**src/rtl/bank_pkg.sv**
```systemverilog
// Shared widths, defaults and FSM encoding for the bank drain reader.
package bank_pkg;

    localparam int DEF_DATA_W    = 8;
    localparam int DEF_NUM_BANKS = 4;

    // Index width for a bank count; NUM_BANKS >= 2 keeps this at least 1.
    function automatic int idx_width(input int num_banks);
        return $clog2(num_banks);
    endfunction

    // Sum needs log2(NUM_BANKS) extra bits to hold NUM_BANKS * (2^DATA_W - 1).
    function automatic int sum_width(input int data_w, input int num_banks);
        return data_w + $clog2(num_banks);
    endfunction

    localparam int DEF_IDX_W = idx_width(DEF_NUM_BANKS);
    localparam int DEF_SUM_W = sum_width(DEF_DATA_W, DEF_NUM_BANKS);

    typedef enum logic [1:0] {
        ST_IDLE   = 2'd0,
        ST_LOAD   = 2'd1,
        ST_STREAM = 2'd2,
        ST_DONE   = 2'd3
    } state_t;

endpackage

```
**src/rtl/bank_prio_enc.sv**
```systemverilog
// Purpose: lowest-set-bit priority encoder over a bank mask.
// Latency: purely combinational.
// Backpressure: none; output follows the mask directly.
module bank_prio_enc
    import bank_pkg::*;
#(
    parameter int NUM_BANKS = DEF_NUM_BANKS,
    localparam int IDX_W = idx_width(NUM_BANKS)
)(
    input  logic [NUM_BANKS-1:0] mask,
    output logic [IDX_W-1:0]     index,
    output logic                 any
);

    // Scan high to low so the lowest set bit is the last one written.
    always_comb begin
        index = '0;
        for (int i = NUM_BANKS - 1; i >= 0; i--) begin
            if (mask[i]) begin
                index = IDX_W'(i);
            end
        end
    end

    assign any = |mask;

endmodule

```
**src/rtl/bank_drain_reader.sv**
```systemverilog
// Purpose: snapshots selected banks on start and streams them out in ascending index order, summing accepted beats.
// Latency: first beat valid 2 cycles after start; back-to-back beats with no bubbles; done 1 cycle after the last transfer.
// Backpressure: out_valid/out_ready; beat held stable while out_ready is low.
module bank_drain_reader
    import bank_pkg::*;
#(
    parameter int DATA_W    = DEF_DATA_W,
    parameter int NUM_BANKS = DEF_NUM_BANKS,
    localparam int IDX_W = idx_width(NUM_BANKS),
    localparam int SUM_W = sum_width(DATA_W, NUM_BANKS)
)(
    input  logic                        clk,
    input  logic                        rst_n,
    input  logic                        start,
    input  logic [NUM_BANKS-1:0]        bank_mask,
    input  logic [NUM_BANKS*DATA_W-1:0] bank_data,
    output logic                        out_valid,
    input  logic                        out_ready,
    output logic [DATA_W-1:0]           out_data,
    output logic [IDX_W-1:0]            out_idx,
    output logic                        busy,
    output logic                        done,
    output logic [SUM_W-1:0]            sum
);

    state_t                      state, state_nxt;
    logic [NUM_BANKS-1:0]        snap_mask;
    logic [NUM_BANKS*DATA_W-1:0] snap_data;
    logic [IDX_W-1:0]            cur_idx;
    logic [DATA_W-1:0]           cur_data;
    logic [NUM_BANKS-1:0]        mask_clr;
    logic [NUM_BANKS-1:0]        enc_in;
    logic [IDX_W-1:0]            enc_idx;
    logic                        enc_any;
    logic                        xfer;

    assign cur_data = snap_data[cur_idx*DATA_W +: DATA_W];
    assign mask_clr = snap_mask & ~(NUM_BANKS'(1) << cur_idx);

    // LOAD looks up the first bank; STREAM looks ahead to the bank after the one being accepted.
    assign enc_in = (state == ST_LOAD) ? snap_mask : mask_clr;

    bank_prio_enc #(
        .NUM_BANKS (NUM_BANKS)
    ) u_prio_enc (
        .mask  (enc_in),
        .index (enc_idx),
        .any   (enc_any)
    );

    assign out_valid = (state == ST_STREAM);
    assign xfer      = out_valid && out_ready;
    assign out_data  = out_valid ? cur_data : '0;
    assign out_idx   = out_valid ? cur_idx  : '0;
    assign busy      = (state != ST_IDLE);
    assign done      = (state == ST_DONE);

    always_ff @(posedge clk or negedge rst_n) begin
        if (!rst_n) begin
            state <= ST_IDLE;
        end else begin
            state <= state_nxt;
        end
    end

    always_comb begin
        state_nxt = state;
        case (state)
            ST_IDLE: begin
                if (start) begin
                    state_nxt = (|bank_mask) ? ST_LOAD : ST_DONE;
                end
            end
            ST_LOAD:   state_nxt = ST_STREAM;
            ST_STREAM: begin
                if (xfer && !enc_any) begin
                    state_nxt = ST_DONE;
                end
            end
            ST_DONE:   state_nxt = ST_IDLE;
            default:   state_nxt = ST_IDLE;
        endcase
    end

    always_ff @(posedge clk or negedge rst_n) begin
        if (!rst_n) begin
            snap_mask <= '0;
            snap_data <= '0;
            cur_idx   <= '0;
            sum       <= '0;
        end else begin
            case (state)
                ST_IDLE: begin
                    if (start) begin
                        sum <= '0;
                        if (|bank_mask) begin
                            snap_mask <= bank_mask;
                            snap_data <= bank_data;
                        end
                    end
                end
                ST_LOAD: begin
                    cur_idx <= enc_idx;
                end
                ST_STREAM: begin
                    if (xfer) begin
                        sum       <= sum + SUM_W'(cur_data);
                        snap_mask <= mask_clr;
                        cur_idx   <= enc_idx;
                    end
                end
                default: ;
            endcase
        end
    end

endmodule

```
**config.mk**
```make
export PLATFORM = asap7
export DESIGN_NAME = bank_drain_reader
export DESIGN_NICKNAME = d
export VERILOG_FILES = /design/src/rtl/bank_pkg.sv /design/src/rtl/bank_prio_enc.sv /design/src/rtl/bank_drain_reader.sv
export SDC_FILE = /design/constraint.sdc
export NUM_CORES = 1
export LEC_CHECK = 0
export BUFFER_PORTS_ARGS = -buffer_cell BUFx3_ASAP7_75t_R
export CORE_MARGIN = 2
export CORE_UTILIZATION = 41
export CORNER = TC
export CTS_BUF_LIST = BUFx8_ASAP7_75t_R BUFx16f_ASAP7_75t_R
export DETAILED_ROUTE_END_ITERATION = 10
export GPL_ROUTABILITY_DRIVEN = 0
export GPL_TIMING_DRIVEN = 0
export MAX_ROUTING_LAYER = M5
export PLACE_DENSITY = 0.65
export SETUP_SLACK_MARGIN = 30.0
export SYNTH_ARGS = -nofsm -noshare
export SYNTH_HDL_FRONTEND = slang
export SYNTH_HIERARCHICAL = 1
export SYNTH_MINIMUM_KEEP_SIZE = 0
export SYNTH_SLANG_ARGS = --single-unit
```
**constraint.sdc**
```tcl
# times in ps, capacitances in fF
create_clock -name clk -period 845 [get_ports clk]
set_input_delay 42.25 -clock clk [delete_from_list [all_inputs] [get_ports clk]]
set_output_delay 42.25 -clock clk [all_outputs]
set_load 5 [all_outputs]
```
==> results of run 1 <==
report_power, final:
group          total (uW)  internal [uW]  switching (uW)  leakage [uW]
clock                47.2           21.9            25.3       0.00148
sequential            145            115            29.3       0.00845
combinational         393            194             199        0.0287
state kept, by name (all words and copies together), names as in the netlist:
signal	cells
snap_mask	4
snap_data	32
state	2
sum	10
cur_idx	2
cell families after synthesis:
family | Yosys count | synth area share (%)
XOR/XNOR | 11 | 3.87
AO/OA/AOI/OAI | 108 | 24.9
adder cells (fa/ha/maj) | 4 | 1.30
flip-flops | 50 | 41.2
buffers and inverters | 52 | 6.82
AND/OR/NAND/NOR | 113 | 21.8
other | 1 | 0.0951
placed cells by master (no fill, tap or decap), types with 4 or more instances in the layout:
cell type                count
XNOR2x2_ASAP7_75t_R          8
INVx1_ASAP7_75t_R           33
DFFASRHQNx1_ASAP7_75t_R     50
AO32x1_ASAP7_75t_R           4
NOR2x1_ASAP7_75t_R          51
BUFx8_ASAP7_75t_R            5
OA21x2_ASAP7_75t_R          13
AND3x1_ASAP7_75t_R           9
TIEHIx1_ASAP7_75t_R         50
BUFx2_ASAP7_75t_R           14
OR2x2_ASAP7_75t_R            8
AO21x1_ASAP7_75t_R          49
OA211x2_ASAP7_75t_R         16
BUFx3_ASAP7_75t_R           65
AND2x2_ASAP7_75t_R          14
OAI21x1_ASAP7_75t_R          6
AOI21x1_ASAP7_75t_R         12
OR3x1_ASAP7_75t_R            6
NAND2x1_ASAP7_75t_R         22
path summary, 6_finish.rpt:
check / depth (start not counted) / to / from / slack, ps
min in group asynchronous: 1 / sum[9] / rst_n / 10
min reg2reg: 1 / sum[4] / sum[4] / 58
max in group asynchronous: 1 / sum[2] / rst_n / 793
max reg2reg: 12 / sum[6] / cur_idx[0] / 374
max: 12 / sum[6] / cur_idx[0] / 374
min: 2 / snap_data[21] / bank_data[21] / 9
cell type report:
cell class	instances	area, um^2
plain buffers	19	1.69
clock buffers	5	0.875
clock inverters	3	0.248
fillers	622	51.2
inverters	33	1.44
multi-input cells	236	23.8
flip-flops and latches	50	19.0
well taps	76	2.22
tie cells	50	2.19
repair buffers	62	5.42
per-stage QoR:
step           instances  hold slack (ps)  power (uW)  util [%]  cell area (um^2)
2_1_floorplan        388             21.1         475         -              48.1
3_3_place_gp         526             58.2         537      51.6              55.8
3_5_place_dp         526             58.4         541      51.6              55.8
4_1_cts              534             8.32         588      52.6              56.9
5_1_grt              534             7.35         609      52.6              56.9
6_report             534             8.54         585      52.6              56.9
routing by layer:
metal	vias up	wire (um)	GRT usage (%)
M1	1310	-	-
M2	1818	407	13.2
M3	183	456	10.9
M4	30	112	2.59
M5	0	50	2.23
M6	0	0	-
M7	-	0	-
==> results.txt, run 1 <==
----------------------------------------------------
[CTS]
  Worst skew pair latency ... 50 ps
  Clock input transition at the sequential cells of the worst setup and hold paths ... 21 ps
  Hold buffer count at cts ... 0
  Clock tree from TritonCTS ... done
  CTS buffer count ... 5
  Gates resized, CTS repair ... 0
  Largest buffer count on any clock path ... 2
  Sinks on the clock net ... 50
  Cell chosen for the clock root ... BUFx8_ASAP7_75t_R
  CTS H-Tree Depth ... 2
  Post-CTS Setup Repair Bufs ... 0

[Timing]
  RSZ-0062 raised after global routing ... false
  Count of final setup violators ... 0
  Max Transition Viols Final ... 0
  Final Cycle Share ... 55.8%
  Clk_skew ... 3.03 ps
  Relative slew margins ... 48.8%
  Worst Slack Setup Final ... 374 ps
  Final hold violations ... 0
  Setup_tns ... 0 ps
  Peak Freq ... 2120 MHz
  Shortest period the worst path allows ... 471 ps
  Transition time at the pin with the least slew margin ... 164 ps

[Worst setup path]
  Top delay family on crit path ... compound AO/OA/AOI/OAI gates
  Class of the most critical setup path ... reg2reg
  Arrival time of data at the critical path endpoint ... 505 ps
  Endpoint class of the critical path ... register
  Cell-by-cell trace of the critical path ... INVx1 > BUFx2 > AND2x2 > AOI21x1 > FAx1 > OR2x2 > OA31x2 > AO32x1 > AO32x1 > XOR2x2 > OA211x2 > AOI21x1
  Startpoint kind of the worst setup timing path ... register
  Library cell contributing the largest single delay on the critical path ... DFFASRHQNx1_ASAP7_75t_R
  Largest driver fanout on the critical path ... 10
  Stage delay of the slowest cell on the critical path ... 83 ps
  Number of buffer and inverter stages on the critical path ... 2
  CP Data Required Time ... 879 ps

[Synthesis]
  Sequential-to-total area share from yosys stat ... 41.2%
  Share of Yosys cell area claimed by the top area cell type ... 41.2%
  Post-Synthesis Mean Instance Area ... 0.136 um^2
  Most instantiated library cell after synthesis ... NOR2x1_ASAP7_75t_R
  Synth Flop Type ... DFFASRHQNx1_ASAP7_75t_R
  Register bit count reported by yosys ... 50
  Leading area contributor after synthesis ... DFFASRHQNx1_ASAP7_75t_R
  Commonest cells in the synthesized netlist ... 51 x NOR2x1_ASAP7_75t_R, 50 x DFFASRHQNx1_ASAP7_75t_R, 49 x AO21x1_ASAP7_75t_R
  Gate count after technology mapping ... 339
  Main area contributors after synthesis ... DFFASRHQNx1_ASAP7_75t_R 41%, NOR2x1_ASAP7_75t_R 9.7%, AO21x1_ASAP7_75t_R 9.3%, NAND2x1_ASAP7_75t_R 4.2%, OA211x2_ASAP7_75t_R 4.1%
  Share of synthesized flip-flops with an asynchronous set or reset ... 100%
  Netlist cell types ... 34
  Cell area after technology mapping ... 46.0 um^2
  Count of yosys warnings during synthesis ... 33

[Floorplan]
  Core footprint ... 108 um^2
  Die ar. ... 213 um^2
  Die width ... 14.6 um
  Total I/O pin count ... 63
  Die Y ... 14.6 um
  Initial Util ... 42.6%
  Number of rows created at floorplan ... 38

[GRT]
  Overall routing resource usage ... 7.66%
  Overall overflow remaining after global route ... 0
  Pin count of the biggest net entering global routing ... 51
  Vias in the first global route ... 3166
  Global-route wire length before repair ... 1610 um

[Detailed routing]
  Drt via density ... 6.26
  DR WL/cell ... 1.92 um
  Residual antenna-violating net count after detailed routing ... 0
  Number of detailed-routing iterations run before antenna repair ... 2
  Via count of the routed design ... 3341
  Detailed Route WL ... 1030 um
  DR iter-0 viols ... 117
  DRC errors left ... 0

[Layout]
  Ratio of cells with drive above 1 in the final layout ... 34.5%
  Number of antenna repair diodes ... 0
  Total Nets Final ... 498
  Area Growth Syn to Fin ... 23.7%

[Placement]
  IO Port Bufs ... 62
  Estimated wirelength of the detail-placed design ... 816 um
  Placement-stage worst setup slack ... 368 ps

[Power]
  Maximum ir drop on the vdd rail ... 4.73 mV
  Power density of the placed cells ... 10300 nW/um^2
  Leakage ... 0.0386 uW

[Job]
  Count of maximum capacitance violations ... 0

[Hold path]
  Type of the most critical hold path ... in2reg

[Run status]
  Result of the run ... completed

----------------------------------------------------
Power figures use the tool's default switching activity.
==> inputs of run 2 (changes only) <==
clock period = 437 ps   (was 845 ps; I/O delays follow)
==> run 2 against run 1 <==
Against the previous run:
- core utilization grew 4.7 points
- first-iteration DRC count shrank 42%
- maximum frequency grew 11%
- sequential share of layout area shrank 2.7 points
- final cell count grew 10%
- global-route usage grew 0.35 points
- count of clock-buffer cells in the layout is the same
- routed wire length grew 4.8%
- flip-flop and latch count is the same
==> results.txt, run 2 (same netlist as run 1, synthesis figures left out) <==
----------------------------------------------------
[Worst setup path]
  Largest driver fanout on the critical path ... 8 (-2)
  Cell-by-cell trace of the critical path ... BUFx6f > BUFx12f > OA21x2 > AND2x4 > AOI21x1 > FAx1 > BUFx3 > OR3x1 > AO32x1 > AO32x1 > XOR2x2 > OA211x2 > AOI21x1
  Critical path capture point ... sum[6]
  Arrival time of data at the critical path endpoint ... 457 ps (-48 ps)
  Class of the most critical setup path ... reg2reg
  Endpoint class of the critical path ... register
  Minimum setup slack among reg-to-reg paths ... 12 ps (-361 ps)
  Destination of the worst register-to-register timing path ... sum[6]
  Depth of the most critical reg-to-reg path ... 13 (+1)
  Stage delay of the slowest cell on the critical path ... 63 ps (-21 ps)
  Startpoint of the most critical register-to-register path ... cur_idx[1]
  CP Data Required Time ... 470 ps (-409 ps)
  Library cell contributing the largest single delay on the critical path ... DFFASRHQNx1_ASAP7_75t_R
  Crit path launch ... cur_idx[1]
  Startpoint kind of the worst setup timing path ... register

[Power]
  Overall Power ... 1210 uW (+110%)
  Total internal power ... 696 uW (+110%)
  Fraction of power consumed by sequential logic ... 23.2% (-1.5 points)
  Clk pwr share ... 7.8% (-0.3 points)
  Comb pwr share ... 68.9% (+1.7 points)
  Power density of the placed cells ... 19500 nW/um^2 (+90%)
  Maximum ir drop on the vdd rail ... 7.90 mV (+67%)
  Net load switching power ... 511 uW (+100%)
  Net switching share of the total power ... 42.3% (-1.1 points)
  Leakage ... 0.0444 uW (+15%)

[Floorplan]
  Die Y ... 14.6 um (unchanged)
  Die width ... 14.6 um (unchanged)
  Die ar. ... 213 um^2 (unchanged)
  Core footprint ... 108 um^2 (unchanged)
  Initial Util ... 42.6% (unchanged)
  Number of rows created at floorplan ... 38 (unchanged)
  Total I/O pin count ... 63 (unchanged)

[CTS]
  Worst skew pair latency ... 51 ps (about the same)
  CTS H-Tree Depth ... 2 (unchanged)
  Clock tree from TritonCTS ... done
  Clock input transition at the sequential cells of the worst setup and hold paths ... 20 ps (about the same)
  Cell chosen for the clock root ... BUFx8_ASAP7_75t_R
  Sinks on the clock net ... 50 (unchanged)
  CTS buffer count ... 5 (unchanged)
  Largest buffer count on any clock path ... 2 (unchanged)

[Detailed routing]
  Detailed Route WL ... 1080 um (+4.8%)
  DR WL/cell ... 1.83 um (-5.0%)
  Drt via density ... 6.05 (-3.3%)
  DR iter-0 viols ... 68 (-42%)
  Via count of the routed design ... 3564 (+6.7%)
  Residual antenna-violating net count after detailed routing ... 0 (unchanged)
  Routed length on M3 ... 492 um (+7.9%)
  Number of detailed-routing iterations run before antenna repair ... 4 (+2)
  Sum of routed wire segments on M2 ... 443 um (+8.8%)
  M4 wire length ... 90 um (-20%)
  DRC errors left ... 0 (unchanged)

[GRT]
  Pin count of the biggest net entering global routing ... 51 (unchanged)
  Global-route wire length before repair ... 1680 um (+4.4%)
  Overall overflow remaining after global route ... 0 (unchanged)
  Vias in the first global route ... 3419 (+8.0%)
  Overall routing resource usage ... 8.01% (+0.35 points)

[Layout]
  Register with the most flip-flops ... snap_data
  Number of fillers in the final layout ... 613 (-1.4%)
  Final core utilization ... 57.3% (+4.7 points)
  Total Nets Final ... 553 (+11%)
  Footprint of the multi-input gates ... 24.0 um^2 (+0.79%)
  Fin cells ... 589 (+10%)
  Flip-flop count of the largest register, all copies and words added ... 32 (unchanged)
  Commonest cells after routing, fill and taps aside ... 80 x BUFx3_ASAP7_75t_R, 51 x NOR2x1_ASAP7_75t_R, 50 x DFFASRHQNx1_ASAP7_75t_R, 50 x TIEHIx1_ASAP7_75t_R
  Most frequent standard cell in the layout excluding fill and tap cells ... BUFx3_ASAP7_75t_R
  Number of antenna repair diodes ... 0 (unchanged)
  Largest registers ranked by flip-flop count ... snap_data: 32 flops, sum: 10 flops, snap_mask: 4 flops
  Area Growth Syn to Fin ... 34.7%
  Sequential cell area ... 19.0 um^2 (unchanged)
  Ratio of cells with drive above 1 in the final layout ... 42.5% (+8.0 points)

[Timing]
  Count of final setup violators ... 0 (unchanged)
  Relative slew margins ... 46.2% (-2.6 points)
  RSZ-0062 raised after global routing ... true
  Transition time at the pin with the least slew margin ... 172 ps (+8.29 ps)
  Final hold violations ... 0 (unchanged)
  Peak Freq ... 2360 MHz (+11%)
  Clk_skew ... 3.35 ps (+0.325 ps)
  Final Cycle Share ... 97.1% (+41 points)
  Max Transition Viols Final ... 0 (unchanged)
  Shortest period the worst path allows ... 425 ps (-46.7 ps)
  Final Hold Slack ... 1.61 ps (-6.92 ps)

[Placement]
  Estimated wirelength of the detail-placed design ... 812 um (-0.51%)
  IO Port Bufs ... 62 (unchanged)
  Total placed cells including tap cells ... 526 (unchanged)

[Job]
  Count of maximum capacitance violations ... 0 (unchanged)

[Run status]
  Result of the run ... completed

[Hold path]
  Type of the most critical hold path ... in2async

----------------------------------------------------
-- run 2: how the worst min path moves through the flow --
stage | end | slack [ps]
2_1_floorplan | cur_idx[0] | 0.7
3_3_place_gp | snap_data[21] | 45
3_5_place_dp | snap_data[31] | 45
4_1_cts | snap_data[22] | 4
5_1_grt | snap_data[5] | 4
6_report | sum[9] | 2
-- run 2: what timing repair did --
action | 4_1_cts | 5_1_grt
pin swaps | 5 | 9
endpoints found under the hold margin | 77 | 0
hold buffers | 38 | 0
setup buffers | 9 | 7
gates resized for setup | 1 | 4
cloned | 1 | 0
endpoints found under the setup margin | 4 | 4
-- run 2: through the flow --
step	worst slack, ps	area [um^2]	setup TNS [ps]
3_5_place_dp	-18.8	56.2	-21.4
5_1_grt	3.07	61.9	0
6_report	12.5	61.9	0
2_1_floorplan	14.9	48.6	0
3_3_place_gp	-14.0	56.2	-14.1
4_1_cts	6.41	61.1	0
-- run 2: power groups by stage --
stage	combinational (uW)	sequential, uW	clock (uW)
CTS	811	280	96.0
finish	832	280	94.6
floorplan	658	276	0
global placement	770	284	0
detailed placement	777	285	0
global route	871	285	100
-- run 2: cell type report --
type                       instances  area share (%)
multi-input combinational        236            38.8
sequential                        50            30.6
timing repair buffer             117            15.7
tap                               76            3.58
tie                               50            3.53
buffer                            19            3.51
inverter                          33            2.38
clock buffer                       5            1.41
clock inverter                     3           0.495
-- run 2: worst max-delay path: cells and delay by family (launching register included) --
kind / cells / cell delay (ps)
buffers and inverters: 3 / 72
adder cells (fa/ha/maj): 1 / 27
AO/OA/AOI/OAI: 6 / 166
flip-flops: 1 / 62
XOR/XNOR: 1 / 32
AND/OR/NAND/NOR: 2 / 46
-- run 2: layer usage --
layer	GRT usage [%]	part of all wire, %	vias up
M1	-	-	1419
M2	14.4	41	1935
M3	11.7	46	177
M4	1.83	8.4	33
M5	2.18	4.6	0
M6	-	0	0
M7	-	0	-
==> inputs of run 3 (changes only) <==
ABC_AREA = 1   (was not set)
==> run 3 against run 2 <==
Against the previous run:
- first-iteration DRC count up 46%
- critical path depth up 2
- routed wire length up 0.84%
- sequential power down 2%
- flip-flop and latch count unchanged
- sequential share of layout area down 0.63 points
- die area up 5.3%
- critical endpoint is now sum[9]
- largest power group unchanged
==> results.txt, run 3 <==
----------------------------------------------------
[Floorplan]
  Die Y ... 15.0 um (+2.6%)
  Core footprint ... 118 um^2 (+9.0%)
  Die ar. ... 224 um^2 (+5.3%)
  Number of rows created at floorplan ... 40 (+5.3%)
  Initial Util ... 41.9% (-0.68 points)
  Total I/O pin count ... 63 (unchanged)
  Die width ... 15.0 um (+2.6%)

[Timing]
  Final hold violations ... 0 (unchanged)
  Final Cycle Share ... 89.4% (-7.7 points)
  Peak Freq ... 2560 MHz (+8.6%)
  RSZ-0062 raised after global routing ... false
  Clk_skew ... 3.59 ps (+0.237 ps)
  Max Transition Viols Final ... 0 (unchanged)
  Worst Slack Setup Final ... 46.1 ps (+33.6 ps)
  Relative slew margins ... 48.3% (+2.1 points)
  Transition time at the pin with the least slew margin ... 165 ps (-6.77 ps)
  Count of final setup violators ... 0 (unchanged)
  Setup_tns ... 0 ps (unchanged)
  Shortest period the worst path allows ... 391 ps (-33.6 ps)

[CTS]
  Clock tree from TritonCTS ... done
  Worst skew pair latency ... 51 ps (about the same)
  Gates resized, CTS repair ... 0 (-1)
  CTS buffer count ... 5 (unchanged)
  Clock input transition at the sequential cells of the worst setup and hold paths ... 19 ps (about the same)
  Largest buffer count on any clock path ... 2 (unchanged)
  Sinks on the clock net ... 50 (unchanged)
  Cell chosen for the clock root ... BUFx8_ASAP7_75t_R
  CTS H-Tree Depth ... 2 (unchanged)

[Layout]
  Flip-flop count of the largest register, all copies and words added ... 32 (unchanged)
  Number of antenna repair diodes ... 0 (unchanged)
  Commonest cells after routing, fill and taps aside ... 69 x NOR2x1_ASAP7_75t_R, 63 x BUFx3_ASAP7_75t_R, 50 x DFFASRHQNx1_ASAP7_75t_R, 50 x TIEHIx1_ASAP7_75t_R, 48 x BUFx2_ASAP7_75t_R
  Sequential cell area ... 19.0 um^2 (unchanged)
  Register with the most flip-flops ... snap_data
  Ratio of cells with drive above 1 in the final layout ... 34.0% (-8.5 points)
  Fin cells ... 601 (+2.0%)
  Total Nets Final ... 562 (+1.6%)
  Area Growth Syn to Fin ... 28.1%
  Footprint of the multi-input gates ... 25.7 um^2 (+7.0%)
  Largest registers ranked by flip-flop count ... snap_data: 32 flops, sum: 10 flops, snap_mask: 4 flops
  Number of fillers in the final layout ... 667 (+8.8%)
  Most frequent standard cell in the layout excluding fill and tap cells ... NOR2x1_ASAP7_75t_R

[Power]
  Power density of the placed cells ... 16400 nW/um^2 (-16%)
  Leakage ... 0.0455 uW (+2.4%)
  Maximum ir drop on the vdd rail ... 7.03 mV (-11%)

[Synthesis]
  Cell area after technology mapping ... 49.3 um^2 (+7.3%)
  Main area contributors after synthesis ... DFFASRHQNx1_ASAP7_75t_R 38%, NOR2x1_ASAP7_75t_R 12%, AO21x1_ASAP7_75t_R 7.6%, OAI21x1_ASAP7_75t_R 6.4%, AOI21x1_ASAP7_75t_R 4.0%
  Share of Yosys cell area claimed by the top area cell type ... 38.4% (-2.8 points)
  Most instantiated library cell after synthesis ... NOR2x1_ASAP7_75t_R
  Gate count after technology mapping ... 363 (+7.1%)
  Sequential-to-total area share from yosys stat ... 38.4% (-2.8 points)
  Count of yosys warnings during synthesis ... 33 (unchanged)
  Share of synthesized flip-flops with an asynchronous set or reset ... 100% (unchanged)
  Leading area contributor after synthesis ... DFFASRHQNx1_ASAP7_75t_R
  Register bit count reported by yosys ... 50 (unchanged)
  Netlist cell types ... 38 (+12%)
  Post-Synthesis Mean Instance Area ... 0.136 um^2 (+0.20%)
  Synth Flop Type ... DFFASRHQNx1_ASAP7_75t_R
  Commonest cells in the synthesized netlist ... 69 x NOR2x1_ASAP7_75t_R, 50 x DFFASRHQNx1_ASAP7_75t_R, 44 x INVx1_ASAP7_75t_R

[Worst setup path]
  CP Data Required Time ... 471 ps (about the same)
  Library cell contributing the largest single delay on the critical path ... DFFASRHQNx1_ASAP7_75t_R
  Arrival time of data at the critical path endpoint ... 425 ps (-33 ps)
  Startpoint kind of the worst setup timing path ... register
  Endpoint class of the critical path ... register
  Stage delay of the slowest cell on the critical path ... 68 ps (+6 ps)
  Number of buffer and inverter stages on the critical path ... 5 (+2)
  Depth of the most critical reg-to-reg path ... 15 (+2)
  Largest driver fanout on the critical path ... 10 (+2)
  Most common cell on crit path ... OAI21x1_ASAP7_75t_R
  Top delay family on crit path ... compound AO/OA/AOI/OAI gates
  Minimum setup slack among reg-to-reg paths ... 46 ps (+34 ps)
  Cell-by-cell trace of the critical path ... BUFx12f > INVx8 > BUFx12f > NOR2x1 > OAI21x1 > AOI21x1 > INVx1 > FAx1 > INVx1 > NOR3x1 > OAI21x1 > OAI21x1 > NAND3x1 > OAI21x1 > NOR2x2
  Class of the most critical setup path ... reg2reg
  Crit path depth ... 15 (+2)

[Detailed routing]
  DR iter-0 viols ... 99 (+46%)
  Via count of the routed design ... 3584 (+0.56%)
  DR WL/cell ... 1.80 um (-1.2%)
  DRC errors left ... 0 (unchanged)
  Drt via density ... 5.96 (-1.4%)
  Number of detailed-routing iterations run before antenna repair ... 2 (-2)
  Detailed Route WL ... 1080 um (+0.84%)
  Residual antenna-violating net count after detailed routing ... 0 (unchanged)

[Placement]
  Placement-stage worst setup slack ... 39.2 ps (+58.0 ps)
  Total placed cells including tap cells ... 554 (+5.3%)
  IO Port Bufs ... 62 (unchanged)
  Estimated wirelength of the detail-placed design ... 857 um (+5.6%)

[Job]
  Count of maximum capacitance violations ... 0 (unchanged)

[GRT]
  Overall overflow remaining after global route ... 0 (unchanged)
  Overall routing resource usage ... 7.70% (-0.31 points)
  Global-route wire length before repair ... 1710 um (+1.9%)
  Vias in the first global route ... 3347 (-2.1%)
  Pin count of the biggest net entering global routing ... 51 (unchanged)

[Run status]
  Result of the run ... completed

[Hold path]
  Type of the most critical hold path ... in2async

----------------------------------------------------
==> run 3: cells by family after synthesis <==
family | Yosys count | share of synthesized area (%)
other | 1 | 0.0887
buffers and inverters | 67 | 9.34
DFF | 50 | 38.4
xor gates and xnor gates | 6 | 1.98
and+or+nand+nor | 129 | 26.4
AOI/OAI and AO/OA | 109 | 23.4
adders and majority gates | 1 | 0.414
==> run 3: path summary, 6_finish.rpt <==
path | start | endpoint
hold / removal | rst_n | state[0]
hold reg to reg | sum[8] | sum[8]
setup reg to reg | cur_idx[0] | sum[9]
max in group asynchronous | rst_n | sum[7]
min in group clk | bank_data[13] | snap_data[13]
setup / recovery | cur_idx[0] | sum[9]
==> run 3: per-stage QoR <==
step                instance area (um^2)  util (%)  hold WS (ps)  total power (uW)
floorplan                           51.5         -         0.687               840
global placement                    59.2      50.3          45.0               941
detailed placement                  59.2      50.3          45.2               947
CTS                                 63.1      53.6          5.26              1040
global route                        63.2      53.7          5.03              1080
finish                              63.2      53.7          4.92              1040
==> run 3: cell type report <==
type / count / area share [%]
Buffer: 17 / 3.53
Clock buffer: 5 / 1.38
Clock inverter: 2 / 0.277
Inverter: 50 / 3.76
Multi-Input combinational cell: 245 / 40.7
Sequential cell: 50 / 30.0
Tap cell: 80 / 3.69
Tie cell: 50 / 3.46
Timing Repair Buffer: 102 / 13.2
==> run 3: power by group <==
group          internal [uW]  switching (uW)
sequential               216            59.6
combinational            288             384
clock                   41.5            46.6
==> run 3: worst register-to-register path: stages (launching register included) <==
cell	delay (ps)
DFFASRHQNx1_ASAP7_75t_R	68
BUFx12f_ASAP7_75t_R	28
INVx8_ASAP7_75t_R	17
BUFx12f_ASAP7_75t_R	23
NOR2x1_ASAP7_75t_R	15
OAI21x1_ASAP7_75t_R	23
AOI21x1_ASAP7_75t_R	25
INVx1_ASAP7_75t_R	22
FAx1_ASAP7_75t_R	21
INVx1_ASAP7_75t_R	20
NOR3x1_ASAP7_75t_R	18
OAI21x1_ASAP7_75t_R	24
OAI21x1_ASAP7_75t_R	19
NAND3x1_ASAP7_75t_R	22
OAI21x1_ASAP7_75t_R	18
NOR2x2_ASAP7_75t_R	11
==> run 3: layer usage <==
| layer | track usage, % | vias up | routed length (um) |
|---|---|---|---|
| M1 | - | 1420 | - |
| M2 | 13.5 | 1962 | 440 |
| M3 | 11.2 | 166 | 499 |
| M4 | 1.77 | 36 | 80 |
| M5 | 2.51 | 0 | 63 |
| M6 | - | 0 | 0 |
| M7 | - | - | 0 |
==> run 3: timing repair <==
| action | in CTS | in global routing |
|---|---|---|
| endpoints found under the hold margin | 59 | 0 |
| hold buffers | 39 | 0 |
| setup endpoints to repair | 0 | 2 |
| setup buffers | 0 | 1 |
